<file path="src/rtl/ldpc_pkg.sv">
// ldpc_pkg: shared LDPC decoder constants, transmit FSM states and beat-count helper
package ldpc_pkg;
  localparam int ROW_NUMBER = 16;
  localparam int WIDTH = 4;
  localparam int LOOP_MAX = 20;
  localparam int LOOP_W = 7;
  typedef enum logic {IDLE, SEND} tx_state_t;
  function automatic int nbeat(input int n, input int w);
    return (n + w - 1) / w;
  endfunction
endpackage

</file>
<file path="src/rtl/ldpc_estimate_tx.sv">
// ldpc_estimate_tx: captures the decoded vector on decode termination and streams it out in beats
module ldpc_estimate_tx #(
  parameter int ROW_NUMBER = ldpc_pkg::ROW_NUMBER,
  parameter int OUT_WIDTH = ldpc_pkg::WIDTH,
  parameter int LOOP_MAX = ldpc_pkg::LOOP_MAX
) (
  input  logic                      clk,
  input  logic                      xrst,
  input  logic [ROW_NUMBER-1:0]     estimate,
  input  logic                      dec_val,
  input  logic [ldpc_pkg::LOOP_W-1:0] r_loop,
  output logic [OUT_WIDTH-1:0]      o_data,
  output logic                      o_val,
  input  logic                      i_rdy,
  output logic                      o_last,
  output logic                      o_conv,
  output logic [ldpc_pkg::LOOP_W-1:0] o_loop,
  output logic                      o_drop
);
  import ldpc_pkg::*;
  localparam int NBEAT = nbeat(ROW_NUMBER, OUT_WIDTH);
  localparam int PW = NBEAT * OUT_WIDTH;
  localparam int IW = NBEAT > 1 ? $clog2(NBEAT) : 1;
  tx_state_t state_q, state_d;
  logic term_q, term_d, conv_q, conv_d, drop_q, drop_d;
  logic [IW-1:0] idx_q, idx_d;
  logic [PW-1:0] buf_q, buf_d;
  logic [LOOP_W-1:0] loop_q, loop_d;
  logic ev, acc, last, load;
  always_ff @(posedge clk) begin
    if (xrst) begin
      state_q <= IDLE;
      term_q <= 1'b0;
      conv_q <= 1'b0;
      drop_q <= 1'b0;
      idx_q <= '0;
      buf_q <= '0;
      loop_q <= '0;
    end else begin
      state_q <= state_d;
      term_q <= term_d;
      conv_q <= conv_d;
      drop_q <= drop_d;
      idx_q <= idx_d;
      buf_q <= buf_d;
      loop_q <= loop_d;
    end
  end
  // buffer shifts right one beat per acceptance; padding bits above ROW_NUMBER load as 0
  always_comb begin
    term_d = dec_val | (r_loop == LOOP_W'(LOOP_MAX));
    ev = term_d & ~term_q;
    acc = (state_q == SEND) & i_rdy;
    last = idx_q == IW'(NBEAT - 1);
    load = ev & ((state_q == IDLE) | (acc & last));
    drop_d = ev & (state_q == SEND) & ~(acc & last);
    state_d = load ? SEND : (acc & last) ? IDLE : state_q;
    idx_d = load ? '0 : acc ? IW'(idx_q + 1'b1) : idx_q;
    buf_d = load ? PW'(estimate) : acc ? buf_q >> OUT_WIDTH : buf_q;
    conv_d = load ? dec_val : conv_q;
    loop_d = load ? r_loop : loop_q;
  end
  assign o_val = state_q == SEND;
  assign o_data = buf_q[OUT_WIDTH-1:0];
  assign o_last = o_val & last;
  assign o_conv = conv_q;
  assign o_loop = loop_q;
  assign o_drop = drop_q;
endmodule

</file>
<file path="config.mk">
export PLATFORM = asap7
export DESIGN_NAME = ldpc_estimate_tx
export DESIGN_NICKNAME = d
export VERILOG_FILES = /design/src/rtl/ldpc_pkg.sv /design/src/rtl/ldpc_estimate_tx.sv
export SDC_FILE = /design/constraint.sdc
export NUM_CORES = 1
export LEC_CHECK = 0
export ABC_AREA = 1
export BUFFER_PORTS_ARGS = -buffer_cell BUFx2_ASAP7_75t_R
export CORE_ASPECT_RATIO = 0.9
export CORE_MARGIN = 0.75
export CORE_UTILIZATION = 45
export CORNER = BC
export CTS_BUF_LIST = BUFx2_ASAP7_75t_R
export CTS_CLUSTER_SIZE = 24
export DETAILED_ROUTE_END_ITERATION = 8
export GPL_TIMING_DRIVEN = 0
export PLACE_DENSITY_LB_ADDON = 0.2
export SKIP_CTS_REPAIR_TIMING = 1
export SYNTH_ARGS = -nofsm -noshare
export SYNTH_HDL_FRONTEND = slang
export SYNTH_SLANG_ARGS = --single-unit
</file>
<file path="constraint.sdc">
# times in ps, capacitances in fF
create_clock -name clk -period 230 [get_ports clk]
set_clock_uncertainty 5 [all_clocks]
set_input_delay 46 -clock clk [delete_from_list [all_inputs] [get_ports clk]]
set_output_delay 46 -clock clk [all_outputs]
set_load 10 [all_outputs]
</file>
==> results by group, run 1 <==
GRT
  • Maximum number of pins on one net before global-route repair: 11
  • Tot GR Track Use: 6.61%
  • Grt ovf: 0
  • Vias in the first global route: 1752
  • First-pass GRT wire length: 702 µm

Clock tree
  • CTS buffer count: 5
  • CTS Root Cell: BUFx2
  • H-tree Lvls: 2
  • Clock slew at reported path FFs: 20 ps
  • Clk buf depth: 2
  • CTS tree: done
  • Clock latency on the worst-skew pair: 36 ps
  • Clk sinks: 29

Detailed routing
  • Vias per cell: about 5.3
  • Vias: between 1500 and 2000
  • Total wire length: 395 µm
  • Final antenna-violating net count: 0
  • M3 wire len: 175 µm
  • Drt initial violations: 8
  • Remaining routing DRC violations: 0
  • M2 WL: 174 µm
  • M4 Wirelength: between 20 and 30 µm
  • Wire length per cell: between 1 and 1.5 µm
  • Drt pass-1 iters: 2

Worst setup path
  • Crit Path Class: reg -> reg
  • Worst path buffer plus inverter count: 2
  • Critical-path top delay cell: DFFHQNx1
  • Arrival time at the worst endpoint: 237 ps
  • Most frequent CP cell: NOR2x2
  • Startpoint class of the critical path: register
  • Crit path max fanout: 10
  • Critical Path, Cell by Cell: NOR2x2 > AND2x2 > NOR2x2 > INVx3 > BUFx6f > NAND3x1 > AOI21x1 > NOR2x2
  • Crit path required time: about 250 ps
  • Biggest cell delay along the critical path: 57 ps
  • Worst Setup End Kind: register
  • CP delay by family, top: simple AND/OR/NAND/NOR gates

Die
  • DIE HEIGHT: 8.80 µm
  • Die Footprint: around 85 µm²
  • # IOs: between 40 and 50
  • Row cnt: 26
  • Die X: around 9.6 µm
  • Placeable Area: between 50 and 60 µm²
  • Initial core utilization: a little under half

Synthesis
  • Syn. warnings: 1
  • Xor and xnor area share after synthesis: 0%
  • Sequential area share after synthesis: 31.7%
  • Ys async rst share: 0%
  • Synth unique cells: 24
  • Adder-cell share of the synthesized area: 0%
  • Register bit total from synthesis: 29
  • Simple-Gate Fraction of Synth Area: between 20% and 30%
  • Synth area leaders: DFFHQNx1 (32%), OAI21x1 (12%), AOI21x1 (10%)
  • Mean Syn Cell Area: 0.125 µm²
  • Cell area after synthesis: 26.7 µm²
  • Syn_nets: roughly 240
  • Synth top area share: between 30% and 40%
  • Top-count cell post-synth: INVx1
  • Compound-Gate Fraction of Synth Area: about 26%
  • Main combinational cell family by area after synthesis: simple AND/OR/NAND/NOR gates
  • Leading area contributor after synthesis: DFFHQNx1
  • Post-synthesis instance total: about 210
  • Synth cell count leaders: INVx1 (45), DFFHQNx1 (29), OAI21x1 (27), AOI21x1 (23), NAND2x1 (15)
  • Synth Flop Type: DFFHQNx1

Finish
  • Share of cells above drive strength 1: between 30% and 40%
  • Area grow syn2layout: 18.8%
  • Post-Layout Cell Count: about 310
  • Nets: around 290
  • Ant diodes: 0
  • Area of the multi-input gates: between 10 and 15 µm²
  • Flip-flop and latch area: about 8.5 µm²
  • FILL cells: 352

Placement
  • RePlAce Congestion: about 0.53
  • Placed cells: between 300 and 400
  • DPL Wire Length: approximately 310 µm
  • Pre-CTS setup slack: about 0.78 ps
  • Port bufs: 40

Pwr
  • P_leak: between 0.015 and 0.02 µW
  • PD cells: approximately 16000 nW/µm²
  • Final Power: approximately 500 µW
  • Worst vdd ir: around 3.4 mV

Timing
  • Max Fclk: ~4.7 GHz
  • Relative slew slack: between 70% and 80%
  • Slew Limit Fails: 0
  • Slew @ Worst Pin: ~74 ps
  • RSZ-0062 raised after global routing: false
  • Setup Viol. Count Final: 0
  • Fin. Hold Viols: 0
  • Fin worst setup slack: 16.5 ps
  • Post-route clock period utilization: between 90 and 100%
  • Hold slack: ~13 ps
  • Min Tclk post-route: about 210 ps

Outcome
  • Status: complete, no violations

Job
  • Max cap viols: 0

Worst hold path
  • Hold Crit Class: in -> reg
-- kinds of logic after synthesis --
group	count (synthesis)
AND/OR/NAND/NOR	62
AO/OA/AOI/OAI	59
buffers and inverters	64
flip-flops	29
-- placed cells by master, fill, tap and decap left out --
master    netlist  routed
NAND2x2         4       4
BUFx12f         1       1
AOI211x1        3       3
NOR2x2          9       9
BUFx4f          2       2
OAI21x1        27      27
AND3x1          3       3
NOR2x1         14      14
INVx2           2       2
BUFx2           6      54
DFFHQNx1       29      29
AND2x2          3       3
AO21x1          5       5
BUFx6f          3       3
INVx3           2       2
OA21x2          1       1
INVx1          45      45
AOI21x1        23      23
BUFx3           1       1
NOR3x2          1       1
NAND3x1        13      13
NAND2x1        15      15
BUFx5           1       1
BUFx8           1       1
-- final cells by class --
cell class	count	area share [%]
multi-input cells	121	44.9
flip-flops and latches	29	26.7
clock buffers	8	1.84
inverters	49	7.04
plain buffers	15	5.52
well taps	52	4.79
repair buffers	40	9.20
-- per-layer routing --
layer,part of all wire (%),vias up,track usage (%)
M7,0,-,0
M6,0,0,0
M5,3.8,0,2.25
M4,7.3,24,2.80
M3,44,57,12.7
M2,44,830,14.5
M1,-,749,-
-- worst paths after layout --
path | startpoint | endpoint | slack (ps) | depth (start not counted)
max | o_val | buf_q[6] | 16 | 8
min | xrst | o_loop[6] | 13 | 2
max reg2reg | o_val | buf_q[6] | 16 | 8
min reg2reg | o_conv | o_conv | 41 | 3
-- where the power goes --
part	switching (µW)	internal, µW	total [µW]
clock network	64.5	45.7	110
registers	9.64	210	220
logic	112	60.6	173
-- registers in the layout (all words and copies together), names as in the netlist --
register	flops
o_drop	1
o_conv	1
term_q	1
o_loop	7
o_val	1
buf_q	16
idx_q	2
-- per-stage QoR --
| step | utilization [%] | setup TNS, ps | area [µm²] |
|---|---|---|---|
| finish | 55.7 | 0 | 31.7 |
| global route | 55.7 | 0 | 31.7 |
| CTS | 55.7 | 0 | 31.7 |
| detailed placement | 54.7 | 0 | 31.1 |
| global placement | 54.7 | -0.300 | 31.1 |
| floorplan | - | 0 | 26.7 |
-- worst register-to-register path: stages, from the launching register on --
cell and delay (ps):
DFFHQNx1 57, NOR2x2 20, AND2x2 23, NOR2x2 20
INVx3 21, BUFx6f 24, NAND3x1 17, AOI21x1 12
NOR2x2 7
No activity file was read; power rests on OpenSTA's default activity.
==> run 2: changes to the inputs <==
--- a/config.mk
+++ b/config.mk
@@ -15,7 +15,7 @@
 export CTS_CLUSTER_SIZE = 24
 export DETAILED_ROUTE_END_ITERATION = 8
 export GPL_TIMING_DRIVEN = 0
-export PLACE_DENSITY_LB_ADDON = 0.2
+export PLACE_DENSITY = 0.76
 export SKIP_CTS_REPAIR_TIMING = 1
 export SYNTH_ARGS = -nofsm -noshare
 export SYNTH_HDL_FRONTEND = slang
==> run 2 against run 1 <==
  * Total power fell by 0.94%
  * Cell count did not move
  * Critical path depth did not move
  * Setup slack improved by 0.69 ps
  * Clock power fell by 4%
  * Utilization fell by 0.051 points
  * Wire length did not move
  * Count of clock-buffer cells in the layout fell by 2
  * Flip-flop and latch count did not move
  * Maximum frequency rose by 0.32%
  * Largest cell class unchanged
==> results by group, run 2 (synthesized netlist as in run 1, its figures left out) <==
Detailed routing
  • Drt pass-1 iters: 2 (unchanged)
  • Total wire length: 395 µm (unchanged)
  • Vias per cell: 5.29 (+0.12%)
  • Drt initial violations: 14 (+6)
  • M2 WL: 165 µm (-5.2%)
  • M4 Wirelength: 40 µm (+38%)
  • M3 wire len: 176 µm (+0.57%)
  • Final antenna-violating net count: 0 (unchanged)
  • Vias: 1662 (+0.12%)
  • Remaining routing DRC violations: 0 (unchanged)
  • Wire length per cell: 1.26 µm (unchanged)

Pwr
  • Switch share: 38.1% (+1.1 points)
  • Comb pwr share: 34.7% (+0.3 points)
  • Worst vdd ir: 2.94 mV (-15%)
  • Clk network pwr share: 21.2% (-0.7 points)
  • PD cells: 15700 nW/µm² (-0.85%)
  • Pint: 308 µW (-2.6%)
  • P_leak: 0.0173 µW (-0.13%)
  • Sw Pwr: 190 µW (+1.9%)
  • Sequential Power Share: 44.1% (+0.4 points)

Timing
  • Fin. Hold Viols: 0 (unchanged)
  • Slew @ Worst Pin: 71.8 ps (-1.92 ps)
  • Hold slack: 11.9 ps (-0.795 ps)
  • Post-route clock period utilization: 92.5% (-0.30 points)
  • Max Fclk: 4.70 GHz (+0.32%)
  • Min Tclk post-route: 213 ps (-0.688 ps)
  • Relative slew slack: 77.6% (+0.60 points)
  • RSZ-0062 raised after global routing: false
  • Slew Limit Fails: 0 (unchanged)
  • Setup Viol. Count Final: 0 (unchanged)
  • Setup TNS: 0 ps (unchanged)

Die
  • Placeable Area: 56.9 µm² (unchanged)
  • # IOs: 42 (unchanged)
  • Die Footprint: 84.6 µm² (unchanged)
  • Row cnt: 26 (unchanged)
  • Die X: 9.61 µm (unchanged)
  • DIE HEIGHT: 8.80 µm (unchanged)
  • Initial core utilization: 46.9% (unchanged)

Placement
  • Placed cells: 306 (unchanged)
  • Port bufs: 40 (unchanged)
  • Dpl cell area: 31.1 µm² (unchanged)
  • RePlAce Congestion: 0.514 (-3.3%)
  • DPL Wire Length: 319 µm (+1.5%)

Worst setup path
  • Worst path buffer plus inverter count: 2 (unchanged)
  • Crit Path Class: reg -> reg
  • Crit path required time: 254 ps (about the same)
  • Most frequent CP cell: NOR2x2
  • Worst Setup End Kind: register
  • Critical Path, Cell by Cell: NOR2x2 > AND2x2 > NOR2x2 > INVx3 > BUFx6f > NAND3x1 > AOI21x1 > NOR2x2
  • Arrival time at the worst endpoint: 237 ps (about the same)
  • Biggest cell delay along the critical path: 57 ps (about the same)
  • CP delay by family, top: simple AND/OR/NAND/NOR gates
  • Startpoint class of the critical path: register
  • Crit path max fanout: 10 (unchanged)
  • Critical-path top delay cell: DFFHQNx1

Clock tree
  • Clk sinks: 29 (unchanged)
  • Clk buf depth: 2 (unchanged)
  • CTS tree: done
  • Clock slew at reported path FFs: 22 ps (+2 ps)
  • CTS Root Cell: BUFx2
  • CTS buffer count: 5 (unchanged)
  • Clock latency on the worst-skew pair: 37 ps (about the same)
  • H-tree Lvls: 2 (unchanged)

Finish
  • Post-route cell area: 31.7 µm² (about the same)
  • Leading cell types in the layout, fill and taps excluded: BUFx2 (52), INVx1 (45), DFFHQNx1 (29)
  • Max FFs per register: 16 (unchanged)
  • Area grow syn2layout: 18.7% (about the same)
  • Top reg by flops: buf_q
  • Ant diodes: 0 (unchanged)
  • Share of cells above drive strength 1: 32.4% (unchanged)
  • Post-Layout Cell Count: 314 (unchanged)
  • Most common cell after layout, fill and taps aside: BUFx2
  • Finished Core Util: 55.7% (about the same)
  • Nets: 288 (unchanged)

GRT
  • Vias in the first global route: 1656 (-5.5%)
  • Tot GR Track Use: 6.62% (+0.0070 points)
  • Maximum number of pins on one net before global-route repair: 11 (unchanged)
  • Grt ovf: 0 (unchanged)
  • First-pass GRT wire length: 695 µm (-1.0%)

Job
  • Max cap viols: 0 (unchanged)

Outcome
  • Status: complete, no violations

Worst hold path
  • Hold Crit Class: in -> reg
==> run 2: cell count changes in the layout (fill, tap and decap cells not counted), sizes merged <==
| cell | previous run | this run |
|---|---|---|
| BUF | 63 | 61 |
| INV | 49 | 51 |
==> run 2: worst register-to-register path, delay by kind of cell, from the launching register on <==
family	cells	stage delay, ps
simple gates	5	88
buf+inv	2	45
flops	1	57
compound gates	1	12
==> run 2: routing by layer <==
metal  vias up  part of all wire [%]  global-route usage (%)
M1         749                     -                       -
M2         819                    42                    15.0
M3          74                    45                    12.1
M4          20                    10                    3.40
M5           0                   3.0                    1.99
M6           0                     0                       0
M7           -                     0                       0
==> run 2: cell type report <==
cell class,count,area (µm²)
Fill cell,325,25.2
Multi-Input combinational cell,121,14.2
Sequential cell,29,8.46
Timing Repair Buffer,40,2.92
Inverter,49,2.23
Buffer,15,1.75
Tap cell,52,1.52
Clock buffer,6,0.437
Clock inverter,2,0.117
==> run 2: power by group through the flow <==
stage	registers (µW)	clock network, µW	logic [µW]
2_1_floorplan	226	0	145
3_3_place_gp	227	0	173
3_5_place_dp	227	0	174
4_1_cts	220	107	174
5_1_grt	220	115	181
6_report	219	106	173
==> run 2: through the flow <==
stage                     worst slack, ps  power, µW
after floorplan                      27.2        371
after global placement              0.617        400
after detailed placement             1.94        401
after CTS                            17.4        501
after global routing                 9.74        516
final                                17.2        498
==> run 2: path summary, 6_finish.rpt <==
check	startpoint	end	slack [ps]	cells after the start
max	o_val	buf_q[8]	17	8
min	xrst	o_loop[6]	12	2
max reg2reg	o_val	buf_q[8]	17	8
min reg2reg	o_loop[0]	o_loop[0]	41	2
==> run 3: changes to the inputs <==
--- a/config.mk
+++ b/config.mk
@@ -5,7 +5,6 @@
 export SDC_FILE = /design/constraint.sdc
 export NUM_CORES = 1
 export LEC_CHECK = 0
-export ABC_AREA = 1
 export BUFFER_PORTS_ARGS = -buffer_cell BUFx2_ASAP7_75t_R
 export CORE_ASPECT_RATIO = 0.9
 export CORE_MARGIN = 0.75
@@ -15,7 +14,7 @@
 export CTS_CLUSTER_SIZE = 24
 export DETAILED_ROUTE_END_ITERATION = 8
 export GPL_TIMING_DRIVEN = 0
-export PLACE_DENSITY = 0.76
+export PLACE_DENSITY = 0.78
 export SKIP_CTS_REPAIR_TIMING = 1
 export SYNTH_ARGS = -nofsm -noshare
 export SYNTH_HDL_FRONTEND = slang
==> run 3 against run 2 <==
  * Setup slack improved by 9.9 ps
  * First-iteration DRC count decreased by 14%
  * Area after synthesis decreased by 24%
  * Die area decreased by 21%
  * Via count decreased by 15%
  * Sequential share of layout area increased by 7.2 points
  * Hold slack improved by 5.6 ps
  * Count of clock-buffer cells in the layout unchanged
  * Flip-flop and latch count unchanged
  * Synthesized cell count decreased by 26%
  * Register-to-register slack improved by 10 ps
  * Utilization increased by 1.6 points
  * Largest power group unchanged
  * Highest routed layer unchanged
==> results by group, run 3 <==
Die
  • Placeable Area: 43.6 µm² (-23%)
  • Die Footprint: 67.1 µm² (-21%)
  • # IOs: 42 (unchanged)
  • Die X: 8.55 µm (-11%)
  • Initial core utilization: 46.2% (-0.71 points)
  • Row cnt: 23 (-12%)
  • DIE HEIGHT: 7.85 µm (-11%)

Clock tree
  • CTS tree: done
  • CTS Root Cell: BUFx2
  • Clock slew at reported path FFs: 20 ps (-2 ps)
  • Clock latency on the worst-skew pair: 36 ps (about the same)
  • CTS buffer count: 5 (unchanged)
  • H-tree Lvls: 2 (unchanged)
  • Clk sinks: 29 (unchanged)
  • Clk buf depth: 2 (unchanged)

Timing
  • Post-route clock period utilization: 88.2% (-4.3 points)
  • Hold slack: 17.5 ps (+5.64 ps)
  • Min Tclk post-route: 203 ps (-9.88 ps)
  • Slew Limit Fails: 0 (unchanged)
  • Slew @ Worst Pin: 87.0 ps (+15.1 ps)
  • Setup Viol. Count Final: 0 (unchanged)
  • RSZ-0062 raised after global routing: false
  • Max Fclk: 4.93 GHz (+4.9%)
  • Fin. Hold Viols: 0 (unchanged)
  • Relative slew slack: 72.8% (-4.7 points)
  • Setup TNS: 0 ps (unchanged)

Finish
  • Post-route cell area: 24.9 µm² (-21%)
  • Area grow syn2layout: 23.9%
  • Max FFs per register: 16 (unchanged)
  • Share of cells above drive strength 1: 45.1% (+13 points)
  • Top reg by flops: buf_q
  • Ant diodes: 0 (unchanged)
  • Most common cell after layout, fill and taps aside: BUFx2
  • Nets: 232 (-19%)
  • Post-Layout Cell Count: 252 (-20%)
  • Leading cell types in the layout, fill and taps excluded: BUFx2 (55), DFFHQNx1 (29), INVx1 (24)

Outcome
  • Status: complete, no violations

Placement
  • DPL Wire Length: 253 µm (-21%)
  • RePlAce Congestion: 0.494 (-3.9%)
  • Placed cells: 244 (-20%)
  • Dpl cell area: 24.4 µm² (-22%)
  • Port bufs: 40 (unchanged)

Synthesis
  • Cell area after synthesis: 20.1 µm² (-24%)
  • Synth top area share: 42.0% (+10 points)
  • Leading area contributor after synthesis: DFFHQNx1
  • Syn. warnings: 1 (unchanged)
  • Mean Syn Cell Area: 0.127 µm² (+2.3%)
  • Top-count cell post-synth: DFFHQNx1
  • Post-synthesis instance total: 158 (-26%)
  • Register bit total from synthesis: 29 (unchanged)
  • Synth Flop Type: DFFHQNx1
  • Ys async rst share: 0% (unchanged)
  • Synth area leaders: DFFHQNx1 (42%), OA211x2 (11%), NAND2x1 (7.4%)
  • Synth unique cells: 24 (unchanged)
  • Synth cell count leaders: DFFHQNx1 (29), INVx1 (24), OA211x2 (19), NAND2x1 (17), NOR2x1 (15)
  • Syn_nets: 185 (-23%)
  • Sequential area share after synthesis: 42.0% (+10 points)

Detailed routing
  • Vias per cell: 5.63 (+6.5%)
  • Vias: 1420 (-15%)
  • Remaining routing DRC violations: 0 (unchanged)
  • Final antenna-violating net count: 0 (unchanged)
  • Total wire length: 338 µm (-14%)
  • Wire length per cell: 1.34 µm (+6.6%)
  • Drt pass-1 iters: 2 (unchanged)
  • Drt initial violations: 12 (-2)

GRT
  • Vias in the first global route: 1401 (-15%)
  • M2 Track Usage GR: 14.5% (-0.50 points)
  • Tot GR Track Use: 6.75% (+0.13 points)
  • Most used routing layer in global routing: M2
  • M4 Usage GRT: 3.71% (+0.31 points)
  • Maximum number of pins on one net before global-route repair: 11 (unchanged)
  • Grt ovf: 0 (unchanged)
  • First-pass GRT wire length: 576 µm (-17%)
  • GR M3 Demand/Resource: 12.4% (+0.30 points)

Worst setup path
  • Startpoint class of the critical path: input pin
  • Crit path required time: 253 ps (-2 ps)
  • Crit path max fanout: 10 (unchanged)
  • Crit Path Class: in -> reg
  • Worst Setup End Kind: register
  • Arrival time at the worst endpoint: 226 ps (-11 ps)

Job
  • Max cap viols: 0 (unchanged)

Worst hold path
  • Hold Crit Class: in -> reg

Pwr
  • Worst vdd ir: 5.16 mV (+76%)
  • Final Power: 458 µW (-8.0%)
  • P_leak: 0.0143 µW (-18%)
  • PD cells: 18400 nW/µm² (+17%)
run 3: cell type report:
type / count / area [µm²]
inverter: 24 / 1.05
timing repair buffer: 40 / 2.92
clock buffer: 6 / 0.437
clock inverter: 2 / 0.117
tap: 46 / 1.34
buffer: 14 / 1.44
fill: 249 / 18.6
multi-input combinational: 91 / 9.19
sequential: 29 / 8.46
run 3: metal layers:
metal	share of wire [%]	wire length [µm]
M3	43	145
M4	9.5	32
M2	43	145
M7	0	0
M6	0	0
M5	4.4	15
run 3: path summary, 6_finish.rpt:
| kind | start | endpoint | slack [ps] | depth (start not counted) |
|---|---|---|---|---|
| hold reg to reg | buf_q[8] | buf_q[8] | 41 | 2 |
| setup / recovery | r_loop[1] | buf_q[9] | 27 | 7 |
| setup reg to reg | o_val | buf_q[9] | 28 | 7 |
| hold / removal | estimate[14] | buf_q[14] | 17 | 2 |
run 3: worst max-delay path: stages:
cell and delay (ps):
BUFx2 12, OR3x1 20, OR5x1 44, AOI211x1 43
BUFx6f 27, AO21x1 15, OA211x2 18
run 3: power by group:
group	internal (µW)	switching (µW)
logic	60.1	73.6
registers	211	10.2
clock network	37.5	65.9
run 3: cell families (layout without fill, tap and decap cells):
kind of cell	Yosys count	count (layout)	synth area share [%]
AND/OR/NAND/NOR	47	47	20.6
XOR/XNOR	1	1	0.797
flip-flops	29	29	42.0
AO/OA/AOI/OAI	43	43	24.2
buffers and inverters	38	86	12.4
run 3: stage by stage:
stage	utilization (%)	worst slack (ps)
final	57.2	27.0
after global routing	57.2	17.6
after CTS	57.2	26.7
after detailed placement	56.0	-16.9
after global placement	56.0	-17.7
after floorplan	-	7.41
